[config.mk]
export PLATFORM = asap7
export DESIGN_NAME = dec_sel_sequencer_flat
export DESIGN_NICKNAME = d
export VERILOG_FILES = /design/src/rtl/dec_sel_pkg.sv /design/src/rtl/dec_sel_sequencer_if.sv /design/src/rtl/dec_sel_lfsr4.sv /design/src/rtl/dec_sel_sequencer.sv /design/src/flat_wrapper.sv
export SDC_FILE = /design/constraint.sdc
export NUM_CORES = 1
export LEC_CHECK = 0
export BUFFER_PORTS_ARGS = -buffer_cell BUFx2_ASAP7_75t_R
export CAP_MARGIN = 30
export CORE_MARGIN = 1
export CORE_UTILIZATION = 53
export CORNER = BC
export DETAILED_ROUTE_END_ITERATION = 8
export GPL_ROUTABILITY_DRIVEN = 0
export GPL_TIMING_DRIVEN = 0
export PLACE_DENSITY = 0.78
export SETUP_SLACK_MARGIN = 5.0
export SLEW_MARGIN = 20
export SYNTH_ARGS = -nofsm -noshare
export SYNTH_HDL_FRONTEND = slang
export SYNTH_HIERARCHICAL = 1
export SYNTH_MINIMUM_KEEP_SIZE = 0
export SYNTH_SLANG_ARGS = --single-unit
[constraint.sdc]
# times in ps, capacitances in fF
create_clock -name CLK -period 280 [get_ports CLK]
set_input_delay 42 -clock CLK [delete_from_list [all_inputs] [get_ports CLK]]
set_output_delay 42 -clock CLK [all_outputs]
set_load 1 [all_outputs]
[src/rtl/dec_sel_pkg.sv]
// rtl/dec_sel_pkg.sv - shared modes, FSM states and code-sequence helpers for dec_sel_sequencer
package dec_sel_pkg;

  typedef enum logic [1:0] {
    MODE_BIN_UP = 2'b00,
    MODE_GRAY   = 2'b01,
    MODE_BIN_DN = 2'b10,
    MODE_LFSR   = 2'b11
  } mode_e;

  typedef enum logic [1:0] {
    ST_IDLE = 2'd0,
    ST_RUN  = 2'd1,
    ST_FIN  = 2'd2
  } state_e;

  // Feedback taps for x^4 + x^3 + 1 (bits 3 and 2 of a left-shifting register)
  localparam logic [3:0] LFSR_TAPS = 4'b1100;

  function automatic logic [3:0] lfsr_step(input logic [3:0] s);
    return {s[2:0], ^(s & LFSR_TAPS)};
  endfunction

  function automatic logic [1:0] first_code(input mode_e m, input logic [1:0] lfsr_code);
    case (m)
      MODE_BIN_DN: return 2'b11;
      MODE_LFSR:   return lfsr_code;
      default:     return 2'b00;
    endcase
  endfunction

  function automatic logic [1:0] next_code(input mode_e m, input logic [1:0] c,
                                           input logic [1:0] lfsr_next_code);
    case (m)
      MODE_BIN_UP: return c + 2'd1;
      MODE_GRAY: begin
        case (c)
          2'b00:   return 2'b01;
          2'b01:   return 2'b11;
          2'b11:   return 2'b10;
          default: return 2'b00;
        endcase
      end
      MODE_BIN_DN: return c - 2'd1;
      default:     return lfsr_next_code;
    endcase
  endfunction

endpackage

[src/rtl/dec_sel_sequencer_if.sv]
// rtl/dec_sel_sequencer_if.sv - run-control and decoder-select bundle for dec_sel_sequencer
interface dec_sel_sequencer_if #(
  parameter int DW = 8,
  parameter int CW = 16
);
  logic          START;
  logic          STOP;
  logic [1:0]    MODE;
  logic [DW-1:0] DWELL;
  logic [CW-1:0] LEN;
  logic          IN1;
  logic          IN2;
  logic          VALID;
  logic          BUSY;
  logic          DONE;
  logic [CW-1:0] STEP_CNT;
`ifdef DEC_SEL_SEQUENCER_CHECK_EN
  logic [3:0]    Q_FB;
  logic          MISMATCH;
`endif

  modport master (
    output START, STOP, MODE, DWELL, LEN,
`ifdef DEC_SEL_SEQUENCER_CHECK_EN
    output Q_FB,
    input  MISMATCH,
`endif
    input  IN1, IN2, VALID, BUSY, DONE, STEP_CNT
  );

  modport slave (
    input  START, STOP, MODE, DWELL, LEN,
`ifdef DEC_SEL_SEQUENCER_CHECK_EN
    input  Q_FB,
    output MISMATCH,
`endif
    output IN1, IN2, VALID, BUSY, DONE, STEP_CNT
  );
endinterface

[src/rtl/dec_sel_lfsr4.sv]
// rtl/dec_sel_lfsr4.sv - 4-bit Fibonacci LFSR, loads SEED on reset and shifts on i_adv
module dec_sel_lfsr4
  import dec_sel_pkg::*;
#(
  parameter logic [3:0] SEED = 4'h1
) (
  input  logic       clk,
  input  logic       rst_n,
  input  logic       i_adv,
  output logic [1:0] o_code,
  output logic [1:0] o_next_code
);
  // An all-zero seed would lock the register, so it is replaced by 1
  localparam logic [3:0] SEED_EFF = (SEED == 4'h0) ? 4'h1 : SEED;

  logic [3:0] r_state;
  logic [3:0] w_next;

  assign w_next      = lfsr_step(r_state);
  assign o_code      = r_state[1:0];
  assign o_next_code = w_next[1:0];

  always_ff @(posedge clk or negedge rst_n) begin
    if (!rst_n)     r_state <= SEED_EFF;
    else if (i_adv) r_state <= w_next;
  end
endmodule

[src/rtl/dec_sel_sequencer.sv]
// rtl/dec_sel_sequencer.sv - programmable IN1/IN2 code sequencer for the 2-to-4 decoder cell
// Optional decoder-output checker enabled by DEC_SEL_SEQUENCER_CHECK_EN.
module dec_sel_sequencer
  import dec_sel_pkg::*;
#(
  parameter int         DW        = 8,
  parameter int         CW        = 16,
  parameter logic [3:0] LFSR_SEED = 4'h1
) (
  input logic                CLK,
  input logic                RSTB,
  dec_sel_sequencer_if.slave bus
);
  state_e        r_state;
  mode_e         r_mode;
  logic [DW-1:0] r_dwell;
  logic [DW-1:0] r_dcnt;
  logic [CW-1:0] r_len;
  logic [CW-1:0] r_step;
  logic [1:0]    r_code;
  logic          r_valid;
  logic          r_busy;
  logic          r_done;

  logic       w_start;
  logic       w_last;
  logic       w_adv;
  logic [1:0] w_lfsr_code;
  logic [1:0] w_lfsr_next_code;

  assign w_start = (r_state == ST_IDLE) && bus.START && !bus.STOP;
  assign w_last  = (r_len != '0) && (r_step == r_len);
  assign w_adv   = (r_state == ST_RUN) && !bus.STOP && (r_dcnt == '0) && !w_last;

  dec_sel_lfsr4 #(.SEED(LFSR_SEED)) u_lfsr (
    .clk         (CLK),
    .rst_n       (RSTB),
    .i_adv       (w_adv && (r_mode == MODE_LFSR)),
    .o_code      (w_lfsr_code),
    .o_next_code (w_lfsr_next_code)
  );

  always_ff @(posedge CLK or negedge RSTB) begin
    if (!RSTB) begin
      r_state <= ST_IDLE;
      r_mode  <= MODE_BIN_UP;
      r_dwell <= '0;
      r_dcnt  <= '0;
      r_len   <= '0;
      r_step  <= '0;
      r_code  <= 2'b00;
      r_valid <= 1'b0;
      r_busy  <= 1'b0;
      r_done  <= 1'b0;
    end else begin
      r_done <= 1'b0;
      case (r_state)
        ST_IDLE: begin
          if (w_start) begin
            r_state <= ST_RUN;
            r_mode  <= mode_e'(bus.MODE);
            r_dwell <= bus.DWELL;
            r_dcnt  <= bus.DWELL;
            r_len   <= bus.LEN;
            r_step  <= {{(CW-1){1'b0}}, 1'b1};
            r_code  <= first_code(mode_e'(bus.MODE), w_lfsr_code);
            r_valid <= 1'b1;
            r_busy  <= 1'b1;
          end
        end
        ST_RUN: begin
          // Abort wins over dwell expiry and never produces DONE
          if (bus.STOP) begin
            r_state <= ST_IDLE;
            r_code  <= 2'b00;
            r_valid <= 1'b0;
            r_busy  <= 1'b0;
          end else if (r_dcnt != '0) begin
            r_dcnt <= r_dcnt - 1'b1;
          end else if (w_last) begin
            r_state <= ST_FIN;
            r_code  <= 2'b00;
            r_valid <= 1'b0;
            r_busy  <= 1'b0;
            r_done  <= 1'b1;
          end else begin
            r_code <= next_code(r_mode, r_code, w_lfsr_next_code);
            r_dcnt <= r_dwell;
            r_step <= r_step + 1'b1;
          end
        end
        default: r_state <= ST_IDLE;
      endcase
    end
  end

  assign bus.IN1      = r_code[1];
  assign bus.IN2      = r_code[0];
  assign bus.VALID    = r_valid;
  assign bus.BUSY     = r_busy;
  assign bus.DONE     = r_done;
  assign bus.STEP_CNT = r_step;

`ifdef DEC_SEL_SEQUENCER_CHECK_EN
  // Q_FB is compared against the code that was on IN1/IN2 one cycle earlier
  logic       r_prev_valid;
  logic [1:0] r_prev_code;
  logic       r_mismatch;

  always_ff @(posedge CLK or negedge RSTB) begin
    if (!RSTB) begin
      r_prev_valid <= 1'b0;
      r_prev_code  <= 2'b00;
      r_mismatch   <= 1'b0;
    end else begin
      r_prev_valid <= r_valid;
      r_prev_code  <= r_code;
      if (w_start)
        r_mismatch <= 1'b0;
      else if (r_prev_valid && (bus.Q_FB != (4'b0001 << r_prev_code)))
        r_mismatch <= 1'b1;
    end
  end

  assign bus.MISMATCH = r_mismatch;
`endif
endmodule

[src/flat_wrapper.sv]
// flat-port wrapper written by rule: the top's interface ports become plain ports
module dec_sel_sequencer_flat import dec_sel_pkg::*;
#(
  parameter int         DW        = 8,
  parameter int         CW        = 16,
  parameter logic [3:0] LFSR_SEED = 4'h1
)
  (CLK, RSTB, bus_START, bus_STOP, bus_MODE, bus_DWELL, bus_LEN, bus_IN1, bus_IN2, bus_VALID, bus_BUSY, bus_DONE, bus_STEP_CNT);
  dec_sel_sequencer_if #(.DW(DW), .CW(CW)) bus_i ();
  input logic CLK;
  input logic RSTB;
  input wire logic [$bits(bus_i.START)-1:0] bus_START;
  input wire logic [$bits(bus_i.STOP)-1:0] bus_STOP;
  input wire logic [$bits(bus_i.MODE)-1:0] bus_MODE;
  input wire logic [$bits(bus_i.DWELL)-1:0] bus_DWELL;
  input wire logic [$bits(bus_i.LEN)-1:0] bus_LEN;
  output wire logic [$bits(bus_i.IN1)-1:0] bus_IN1;
  output wire logic [$bits(bus_i.IN2)-1:0] bus_IN2;
  output wire logic [$bits(bus_i.VALID)-1:0] bus_VALID;
  output wire logic [$bits(bus_i.BUSY)-1:0] bus_BUSY;
  output wire logic [$bits(bus_i.DONE)-1:0] bus_DONE;
  output wire logic [$bits(bus_i.STEP_CNT)-1:0] bus_STEP_CNT;
  assign bus_i.START = bus_START;
  assign bus_i.STOP = bus_STOP;
  assign bus_i.MODE = bus_MODE;
  assign bus_i.DWELL = bus_DWELL;
  assign bus_i.LEN = bus_LEN;
  assign bus_IN1 = bus_i.IN1;
  assign bus_IN2 = bus_i.IN2;
  assign bus_VALID = bus_i.VALID;
  assign bus_BUSY = bus_i.BUSY;
  assign bus_DONE = bus_i.DONE;
  assign bus_STEP_CNT = bus_i.STEP_CNT;
  dec_sel_sequencer #(.DW(DW), .CW(CW), .LFSR_SEED(LFSR_SEED)) u_core (.CLK(CLK), .RSTB(RSTB), .bus(bus_i));
endmodule
# Word level (Yosys, flattened, before mapping)
# Cells that the tools add are included.
# totals
register_bits,60
input_bits,30
wordCells,85
# classes
addsub,4
n_eq_ne,16
n_mux,32
n_reduce_logical,23
# op_table
cell,n
16-bit 2-to-1 mux,4
8-bit 2-to-1 mux,4
16-bit case mux with 2 select lines,1
16-bit by 1-bit adder with 16-bit output (second input constant),1
16-bit == test,1
2-bit 2-to-1 mux,8
8-bit case mux with 2 select lines,1
16-bit nonzero test,1
2-bit case mux with 2 select lines,3
2-bit case mux with 3 select lines,2
2-bit == test (second input constant),5
8-bit logical NOT,1
1-bit 2-to-1 mux,8
4-bit AND reduction,2
8-bit nonzero test,1
8-bit by 1-bit subtractor with 8-bit output (second input constant),1
1-bit logical AND,7
2-bit by 1-bit == test with 1-bit output (second input constant),3
2-bit logical NOT,3
2-bit inequality test (second input constant),3
3-bit inequality test (second input constant),2
3-bit AND reduction,2
5-bit AND reduction,1
4-bit parity,1
other kinds (8),9

# Longest topological paths before layout
# Gate-level depths: netlist of the first run.
# depth
ltp_word,7
ltp_mapped,12
ltp_nobuf,9

# Cells and area by module
# Netlist of the first run, hierarchy kept.
# modules_own_cells
mod,n_inst,cells_per_inst,area_per_inst_um2,seq_area_each_um2
dec_sel_sequencer,1,348,49.353,21.228
dec_sel_lfsr4,1,21,2.872,1.516

# Worst setup path after synthesis of the first run
# OpenSTA, ideal clock, no wires.
# synth_timing
path_kind,flip-flop to flip-flop
startpoint,register u_core.r_step[8] (netlist: u_core/bus.STEP_CNT[8])
endpoint,register u_core.u_lfsr.r_state[0]
setup_time_ps,14.7
t_arrival_ps,268.7
path_slack_ps,-3.4
stages_incl_launch_ff,12
n_path_buf,2
synth_period_minus_slack_ps,283.4
path_cell_list,DFFASRHQNx1 XNOR2x2 AND4x1 OA211x2 NAND2x1 BUFx2 AND3x1 BUFx2 AND3x1 INVx1 NAND2x1 OA21x2
# synth_between
elab_chain_cells,5
# synth_lines
item,line,rtl
"start, declared",dec_sel_sequencer.sv:19,logic [CW-1:0] r_step;
"start signal, assigned",dec_sel_sequencer.sv:65,"r_step <= {{(CW-1){1'b0}}, 1'b1};"
"start signal, assigned",dec_sel_sequencer.sv:89,r_step <= r_step + 1'b1;
16-bit == test,dec_sel_sequencer.sv:32,assign w_last = (r_len != '0) && (r_step == r_len);
1-bit logical AND,dec_sel_sequencer.sv:32,
1-bit logical NOT,dec_sel_sequencer.sv:33,assign w_adv = (r_state == ST_RUN) && !bus.STOP && (r_dcnt == '0) && !w_last;
1-bit logical AND,dec_sel_sequencer.sv:33,
1-bit logical AND,dec_sel_sequencer.sv:38,".i_adv (w_adv && (r_mode == MODE_LFSR)),"
"end signal, assigned",dec_sel_lfsr4.sv:25,else if (i_adv) r_state <= w_next;
"end, declared",dec_sel_lfsr4.sv:16,logic [3:0] r_state;
# Every way passes these cells.
# A chain may end at the register's enable or synchronous reset.

# Worst setup path in the final report of the first run
# layout_timing
startpoint,register u_core.r_dcnt[1]
endpoint,register u_core.u_lfsr.r_state[3]
# layout_between
elab_chain_cells,4
# layout_lines
item,line,rtl
"start, declared",dec_sel_sequencer.sv:17,logic [DW-1:0] r_dcnt;
"start signal, assigned",dec_sel_sequencer.sv:63,r_dcnt <= bus.DWELL;
"start signal, assigned",dec_sel_sequencer.sv:79,r_dcnt <= r_dcnt - 1'b1;
"start signal, assigned",dec_sel_sequencer.sv:88,r_dcnt <= r_dwell;
8-bit logical NOT,dec_sel_sequencer.sv:33,
1-bit logical AND (2 in a row),dec_sel_sequencer.sv:33,
1-bit logical AND,dec_sel_sequencer.sv:38,
# Every way passes these cells.

==> results of run 1 <==
## timing repair
| item | CTS | global route |
|---|---|---|
| setup endpoints to repair | 4 | 2 |
| resized for setup | 3 | 0 |
| pin swaps | 0 | 1 |
| cloned | 0 | 0 |
| setup buffers | 5 | 3 |
| hold buffers | 0 | 0 |
## sequential cells by signal (all words and copies together), names as in the netlist
name,count
u_core/r_mode,2
u_core/r_state,2
u_core/bus.STEP_CNT,16
u_core/u_lfsr/r_state,4
u_core/r_dwell,8
u_core/r_code,2
u_core/r_len,16
u_core/bus.BUSY,1
u_core/r_dcnt,8
u_core/bus.DONE,1
## worst reg2reg max path: stages (launching register included)
cell         delay, ps
DFFASRHQNx1         57
AND5x1              40
AND4x1              23
BUFx2               26
AND3x1              29
BUFx3               20
AND3x4              26
INVx2               10
NAND2x1              9
OA21x2              17
## layout make-up
class,count,area [sq um]
fillers,529,32.9
multi-input cells,247,26.2
flip-flops and latches,60,22.7
repair buffers,58,4.34
tie cells,60,2.62
well taps,72,2.10
inverters,39,1.74
plain buffers,21,1.63
clock buffers,14,1.60
clock inverters,2,0.146
## worst max path at each step
stage                                  startpoint                  endpoint  slack [ps]  depth (start not counted)
after CTS                  u_core/bus.STEP_CNT[4]  u_core/u_lfsr/r_state[3]          10                         11
after floorplan            u_core/bus.STEP_CNT[8]  u_core/u_lfsr/r_state[0]           6                         11
after detailed placement  u_core/bus.STEP_CNT[10]  u_core/u_lfsr/r_state[3]         -13                         11
final                            u_core/r_dcnt[1]  u_core/u_lfsr/r_state[3]          12                          9
after global placement     u_core/bus.STEP_CNT[7]  u_core/u_lfsr/r_state[0]         -11                         11
after global routing      u_core/bus.STEP_CNT[14]  u_core/u_lfsr/r_state[3]           6                         11
## cells in the final DEF (no fill, tap or decap), drive strengths merged
| cell | instances |
|---|---|
| AND2 | 13 |
| AND3 | 17 |
| AND4 | 16 |
| AND5 | 13 |
| AO21 | 33 |
| AO22 | 5 |
| AO221 | 15 |
| AO32 | 4 |
| AOI21 | 11 |
| BUF | 93 |
| DFFASRHQN | 60 |
| INV | 41 |
| NAND2 | 21 |
| NAND3 | 1 |
| NOR2 | 38 |
| OA21 | 17 |
| OA211 | 4 |
| OA22 | 4 |
| OAI21 | 4 |
| OR2 | 1 |
| OR3 | 7 |
| OR4 | 3 |
| OR5 | 1 |
| TIEHI | 60 |
| XNOR2 | 18 |
| XOR2 | 1 |
## power by group through the flow
stage          Clock [mW]  Combinational [mW]  Sequential (mW)
3_5_place_dp            0               0.199            0.340
6_report            0.261               0.202            0.332
4_1_cts             0.262               0.199            0.333
2_1_floorplan           0               0.164            0.334
3_3_place_gp            0               0.196            0.339
5_1_grt             0.273               0.211            0.335
## synth_stat cells, types with 2 or more instances
cell / instances
AO32x1: 4
AND2x2: 13
AND4x1: 16
TIEHIx1: 2
NOR2x1: 37
DFFASRHQNx1: 60
BUFx2: 20
OA22x2: 4
AOI21x1: 11
OA211x2: 4
OR4x1: 3
OA21x2: 17
NAND2x1: 21
OR3x1: 7
AO221x1: 14
AND5x1: 13
OAI21x1: 4
AO22x1: 5
XNOR2x2: 18
AND3x1: 17
AO21x1: 33
INVx1: 38
## cells by family after synthesis
kind of cell | Yosys count | share of synthesized area (%)
AND/OR/NAND/NOR | 131 | 23.5
AO/OA/AOI/OAI | 97 | 20.6
flip-flops | 60 | 43.6
buffers and inverters | 60 | 6.37
XOR/XNOR | 19 | 5.83
other | 2 | 0.168
## metal layers
layer | global-route usage (%) | vias up
M1 | - | 1495
M3 | 19.0 | 275
M2 | 21.7 | 2210
M7 | 0 | -
M5 | 3.26 | 0
M6 | 0 | 0
M4 | 3.01 | 41
## metrics by stage
stage	hold WS [ps]	power [mW]	instances	util (%)	instance area, sq um
2_1_floorplan	16.2	0.498	427	-	54.8
3_3_place_gp	47.5	0.535	549	63.0	60.5
3_5_place_dp	48.0	0.539	549	63.0	60.5
4_1_cts	5.97	0.794	570	65.4	62.9
5_1_grt	3.34	0.820	573	65.7	63.1
6_report	7.39	0.795	573	65.7	63.1
==> impl_metrics.ini, run 1 <==
[critical_path]
crit_required_ps = 313
cp.arrival_ps = 301
critPathKind = flop to flop
path_delay_family = simple AND/OR/NAND/NOR gates
crit_path_start_kind = flop
r2r-start = u_core/r_dcnt[1]
crit_path_max_incr_delay_ps = 57
cp-end-kind = flop
cp.buffers_inverters = 3
slowest_stage = DFFASRHQNx1
path_max_fanout = 9
rr_endpoint = u_core/u_lfsr/r_state[3]
crit_path_cell_trace = AND5x1 -> AND4x1 -> BUFx2 -> AND3x1 -> BUFx3 -> AND3x4 -> INVx2 -> NAND2x1 -> OA21x2
reg2reg_slack_ps = 12
rr_worst_depth = 9

[outcome]
status = completed

[final_layout]
final_nets = 526
antennaDiodeCount = 0
final_layout_size_suffix_gt1_share_pct = 31.5
syn_to_final_growth_pct = 20.9

[synthesis]
synth_seq_area_share_pct = 43.6
ys.flop_type = DFFASRHQNx1
postSynthCellCount = 369
synth_area_leaders = DFFASRHQNx1 (44%), NOR2x1 (6.2%), AO21x1 (5.5%)
syn_area_per_cell_sq_um = 0.142
ys_ff_latch = 60
async_flop_share_pct = 100
synth_top_area_share_pct = 43.6
yosys_warnings = 34
synth_top_area_cell = DFFASRHQNx1
synth_area_sq_um = 52.2
synth_cell_type_count = 30

[timing]
hold_viol_final = 0
setup_viol = 0
setup_ws_ps = 12.2
slew_headroom_pct = 35.6
clock_skew_ps = 3.77
rsz0062_at_grt = false
setup_tns_ps = 0
slew_viol_final = 0
max_freq_ghz = 3.73
tightest_slew_ps = 206
fin_crit_sh_pct = 95.7
min_period_ps = 268

[cts]
cts_root_buf = BUFx2
clkLatencyLatePin_ps = 45
clk_path_buf_depth = 2
tritoncts = built
htree_levels = 3
cts_buffers = 9
clk_pin_slew_ps = 22
cts.sinks = 60

[floorplanning]
core_area_sq_um = 96.1
start_util_pct = 54.4
num_rows = 36
die_h_microns = 11.9
design.portCount = 51
die-area_sq_um = 142
die_x_microns = 11.9

[power_and_ir_drop]
netSwitchingPower_mw = 0.260
clkPwrFrac_pct = 32.9
p_seq_share_pct = 41.8
power.internal_mw = 0.536
leakagePower_nw = 31.7
combPwrFrac_pct = 25.4
switching_share_pct = 32.6
powerDensity_nw_per_um2 = 12600
peakVddDrop_v = 0.00438

[run]
cap_viol_max_count = 0

[global_routing]
grt_pass1_vias = 3785
grt_pass1_wl_microns = 1720
grt_overflow = 0
grt_max_degree = 61
track_usage_pct = 9.56

[drt]
routedWlPerCell_microns = 1.83
drc = 0
wl_m3_microns = 504
drt_wl_total_microns = 1050
ant_nets = 0
top_layer = M5
dr_wl_m4_microns = 132
vias = 4021
via_per_inst = 7.02
wl_m2_microns = 368
drt_iter0_drc = 123
dr.pass1.iters = 4

[place]
port-buffer-count = 50
dp_slack_ps = -12.8
hpwl_microns = 780

[min_path]
hold_start = bus_LEN[13]
whs_path_depth = 2
hold_path.class = input pin to flop
hold_path_end = u_core/r_len[13]
Power figures use the tool's default switching activity.
==> run 2, diff against run 1 <==
--- a/config.mk
+++ b/config.mk
@@ -13,8 +13,9 @@
 export DETAILED_ROUTE_END_ITERATION = 8
 export GPL_ROUTABILITY_DRIVEN = 0
 export GPL_TIMING_DRIVEN = 0
-export PLACE_DENSITY = 0.78
+export PLACE_DENSITY_LB_ADDON = 0.05
 export SETUP_SLACK_MARGIN = 5.0
+export SKIP_CTS_REPAIR_TIMING = 1
 export SLEW_MARGIN = 20
 export SYNTH_ARGS = -nofsm -noshare
 export SYNTH_HDL_FRONTEND = slang
==> run 2 against run 1 <==
Net effect: clock skew increased by 0.42 ps; critical endpoint is now u_core/u_lfsr/r_state[2]; sequential share of layout area decreased by 0.15 points; die area is the same; via count shrank 0.90%; critical path type unchanged; largest cell class unchanged; largest power group unchanged.
==> impl_metrics.ini, run 2 (synthesis results as in run 1) <==
[outcome]
status = completed

[final_layout]
final_nets = 528
final_layout_size_suffix_gt1_share_pct = 32.0
final_common_cell = BUFx2
layout_common_cells = BUFx2 (81), DFFASRHQNx1 (60), TIEHIx1 (60)
syn_to_final_growth_pct = 21.4
fill_cells = 558
antennaDiodeCount = 0

[drt]
vias = 3985
drt_wl_total_microns = 1070
drc = 0
ant_nets = 0
via_per_inst = 6.93
routedWlPerCell_microns = 1.85
drt_iter0_drc = 118
dr.pass1.iters = 3

[cts]
tritoncts = built
clk_path_buf_depth = 2
htree_levels = 3
clkLatencyLatePin_ps = 45
cts.sinks = 60
cts_root_buf = BUFx2
cts_buffers = 9
clk_pin_slew_ps = 24

[power_and_ir_drop]
peakVddDrop_v = 0.00379
powerDensity_nw_per_um2 = 12200
leakagePower_nw = 32.1

[place]
hpwl_microns = 794
port-buffer-count = 50

[run]
cap_viol_max_count = 0

[floorplanning]
die_x_microns = 11.9
num_rows = 36
die-area_sq_um = 142
die_h_microns = 11.9
core_area_sq_um = 96.1
start_util_pct = 54.4
design.portCount = 51

[timing]
rsz0062_at_grt = false
clock_skew_ps = 4.19
tightest_slew_ps = 208
hold_viol_final = 0
setup_viol = 0
fin_crit_sh_pct = 96.3
min_period_ps = 270
whs_ps = 7.49
slew_viol_final = 0
slew_headroom_pct = 35.1
setup_tns_ps = 0
max_freq_ghz = 3.71

[critical_path]
critPathKind = flop to flop
crit_path_start_kind = flop
cp-end-kind = flop
crit_required_ps = 313
cp.arrival_ps = 302
path_max_fanout = 7

[global_routing]
grt_pass1_vias = 3580
grt_overflow = 0
grt_pass1_wl_microns = 1730
track_usage_pct = 9.70
grt_max_degree = 61

[min_path]
hold_path.class = input pin to flop
## run 2: worst paths after layout
kind                                           from                  endpoint  slack [ps]  cells past startpoint
hold / removal                           bus_LEN[9]           u_core/r_len[9]           7                      2
hold reg to reg            u_core/u_lfsr/r_state[1]  u_core/u_lfsr/r_state[2]          48                      2
min in group asynchronous                      RSTB         u_core/r_dwell[0]          29                      1
max in group asynchronous                      RSTB  u_core/u_lfsr/r_state[0]         170                      1
setup / recovery             u_core/bus.STEP_CNT[8]  u_core/u_lfsr/r_state[2]          10                     11
setup reg to reg             u_core/bus.STEP_CNT[8]  u_core/u_lfsr/r_state[2]          10                     11
## run 2: final cells by class
class	count	area, sq um	area share (%)
Buffer	21	1.69	2.67
Clock buffer	16	1.59	2.51
Inverter	39	1.75	2.76
Multi-Input combinational cell	247	26.3	41.5
Sequential cell	60	22.7	35.9
Tap cell	72	2.10	3.31
Tie cell	60	2.62	4.14
Timing Repair Buffer	60	4.58	7.22
## run 2: power by group
group / leakage (nW) / switching [mW] / internal [mW]
Clock: 1.17 / 0.117 / 0.124
Sequential: 6.70 / 0.0451 / 0.288
Combinational: 24.2 / 0.0913 / 0.108
## run 2: worst max-delay path, stage by stage (launching register included)
cell and delay, ps:
DFFASRHQNx1 61, XNOR2x2 27, AND4x1 22, OA211x2 22, NAND2x1 8, BUFx3 17, AND3x4 21, BUFx6f 15
AND3x4 24, BUFx6f 13, NAND2x1 6, OA21x2 17
## run 2: layer usage
layer  up-vias  routed length, microns  share of wire, %  global-route usage [%]
M5           0                      35               3.3                    2.96
M3         225                     513                48                    18.3
M7           -                       0                 0                       0
M6           0                       0                 0                       0
M1        1499                       -                 -                       -
M4          39                     100               9.4                    2.69
M2        2222                     417                39                    23.8
## run 2: through the flow
stage | power (mW) | setup WS (ps) | utilization (%) | instance area [sq um] | cells
final | 0.773 | 10.5 | 66.0 | 63.4 | 575
after global routing | 0.796 | 5.25 | 66.0 | 63.4 | 575
after CTS | 0.772 | -16.6 | 64.7 | 62.1 | 565
after detailed placement | 0.539 | -13.4 | 63.0 | 60.5 | 549
after global placement | 0.536 | -12.6 | 63.0 | 60.5 | 549
after floorplan | 0.498 | 6.17 | - | 54.8 | 427
==> run 3, diff against run 2 <==
--- a/config.mk
+++ b/config.mk
@@ -7,9 +7,11 @@
 export LEC_CHECK = 0
 export BUFFER_PORTS_ARGS = -buffer_cell BUFx2_ASAP7_75t_R
 export CAP_MARGIN = 30
+export CORE_ASPECT_RATIO = 1.4
 export CORE_MARGIN = 1
-export CORE_UTILIZATION = 53
+export CORE_UTILIZATION = 54
 export CORNER = BC
+export CTS_BUF_LIST = BUFx8_ASAP7_75t_R
 export DETAILED_ROUTE_END_ITERATION = 8
 export GPL_ROUTABILITY_DRIVEN = 0
 export GPL_TIMING_DRIVEN = 0
==> run 3 against run 2 <==
Net effect: clock skew down 1.4 ps; sequential share of layout area decreased by 0.62 points; core utilization up 2.9 points; sequential power hardly changed; global-route usage decreased by 0.14 points; fmax fell by 0.22%; worst hold slack gained 5.8 ps; critical path depth did not move; total power rose by 12%; critical path type unchanged; highest routed layer unchanged.
==> impl_metrics.ini, run 3 (synthesis results as in run 1) <==
[drt]
routedWlPerCell_microns = 1.82
drt_wl_total_microns = 1070
drt_iter0_drc = 68
vias = 3992
drc = 0
dr.pass1.iters = 4
via_per_inst = 6.78
ant_nets = 0

[place]
dp.cells = 561
hpwl_microns = 799
placed_cell_area_sq_um = 60.9
port-buffer-count = 50
dp_slack_ps = -14.6

[final_layout]
fin_cells = 589
antennaDiodeCount = 0
fill_cells = 538
utilization_pct = 68.8
syn_to_final_growth_pct = 23.5
layout_common_cells = BUFx2 (68), DFFASRHQNx1 (60), TIEHIx1 (60)
final_nets = 530
final_layout_size_suffix_gt1_share_pct = 32.3
fin_area_sq_um = 64.5
final_common_cell = BUFx2

[cts]
clk_path_buf_depth = 2
htree_levels = 3
cts.sinks = 60
cts_root_buf = BUFx8
tritoncts = built
cts_buffers = 9
clk_pin_slew_ps = 12
clkLatencyLatePin_ps = 41

[floorplanning]
core_area_sq_um = 93.7
num_rows = 42
die-area_sq_um = 141
die_h_microns = 13.6
start_util_pct = 55.7
design.portCount = 51
die_x_microns = 10.3

[timing]
slew_viol_final = 0
clock_skew_ps = 2.80
setup_tns_ps = 0
setup_ws_ps = 9.90
whs_ps = 13.3
slew_headroom_pct = 35.0
rsz0062_at_grt = false
tightest_slew_ps = 208
fin_crit_sh_pct = 96.5
setup_viol = 0
max_freq_ghz = 3.70
hold_viol_final = 0
min_period_ps = 270

[outcome]
status = completed

[global_routing]
grt_pass1_wl_microns = 1720
grt_pass1_vias = 3694
grt_max_degree = 61
track_usage_pct = 9.55
grt_overflow = 0

[min_path]
hold_path.class = input pin to flop
hold_start = bus_LEN[3]

[critical_path]
crit_path_cell_trace = XNOR2x2 -> AND4x1 -> OA211x2 -> NAND2x1 -> BUFx3 -> AND3x2 -> BUFx6f -> AND3x4 -> INVx2 -> NAND2x1 -> OA21x2
crit_required_ps = 306
cp.buffers_inverters = 3
reg2reg_slack_ps = 10
crit_path_start_kind = flop
cp.arrival_ps = 296
path_delay_family = simple AND/OR/NAND/NOR gates
cp-startpoint = u_core/bus.STEP_CNT[12]
path_max_fanout = 8
critPathKind = flop to flop
crit_path_max_incr_delay_ps = 56
crit_top_cell = NAND2x1
slowest_stage = DFFASRHQNx1
cp-end-kind = flop
r2r-start = u_core/bus.STEP_CNT[12]

[power_and_ir_drop]
peakVddDrop_v = 0.00484
powerDensity_nw_per_um2 = 13400
leakagePower_nw = 32.9
power_mw = 0.866

[run]
cap_viol_max_count = 0
run 3: cell types whose count changed in the layout (fill, tap and decap cells not counted), sizes merged:
cell	change
BUF	-2
INV	+4
run 3: metal layers:
layer / vias up / wire (microns) / global-route usage, %
M7: - / 0 / 0
M6: 0 / 0 / 0
M5: 0 / 27 / 2.87
M4: 35 / 92 / 2.71
M3: 263 / 570 / 20.8
M2: 2191 / 384 / 20.1
M1: 1503 / - / -
run 3: final cells by class:
type	instances	area, sq um	area share [%]
repair buffers	62	4.69	7.28
flip-flops and latches	60	22.7	35.3
clock buffers	12	2.10	3.25
well taps	84	2.45	3.80
tie cells	60	2.62	4.07
clock inverters	4	0.262	0.407
multi-input cells	247	26.2	40.6
plain buffers	21	1.69	2.62
inverters	39	1.74	2.69
run 3: final timing paths:
path / to / cells past startpoint
min in group asynchronous: u_core/r_code[0] / 1
worst max register to register: u_core/u_lfsr/r_state[0] / 11
max in group asynchronous: u_core/u_lfsr/r_state[0] / 1
worst max-delay path: u_core/u_lfsr/r_state[0] / 11
worst min register to register: u_core/r_dwell[7] / 2
worst min-delay path: u_core/r_len[3] / 2
run 3: power breakdown:
part	internal [mW]	switching, mW	total (mW)
sequential	0.291	0.0441	0.335
clock	0.198	0.130	0.328
combinational	0.110	0.0932	0.203
total	0.599	0.267	0.866
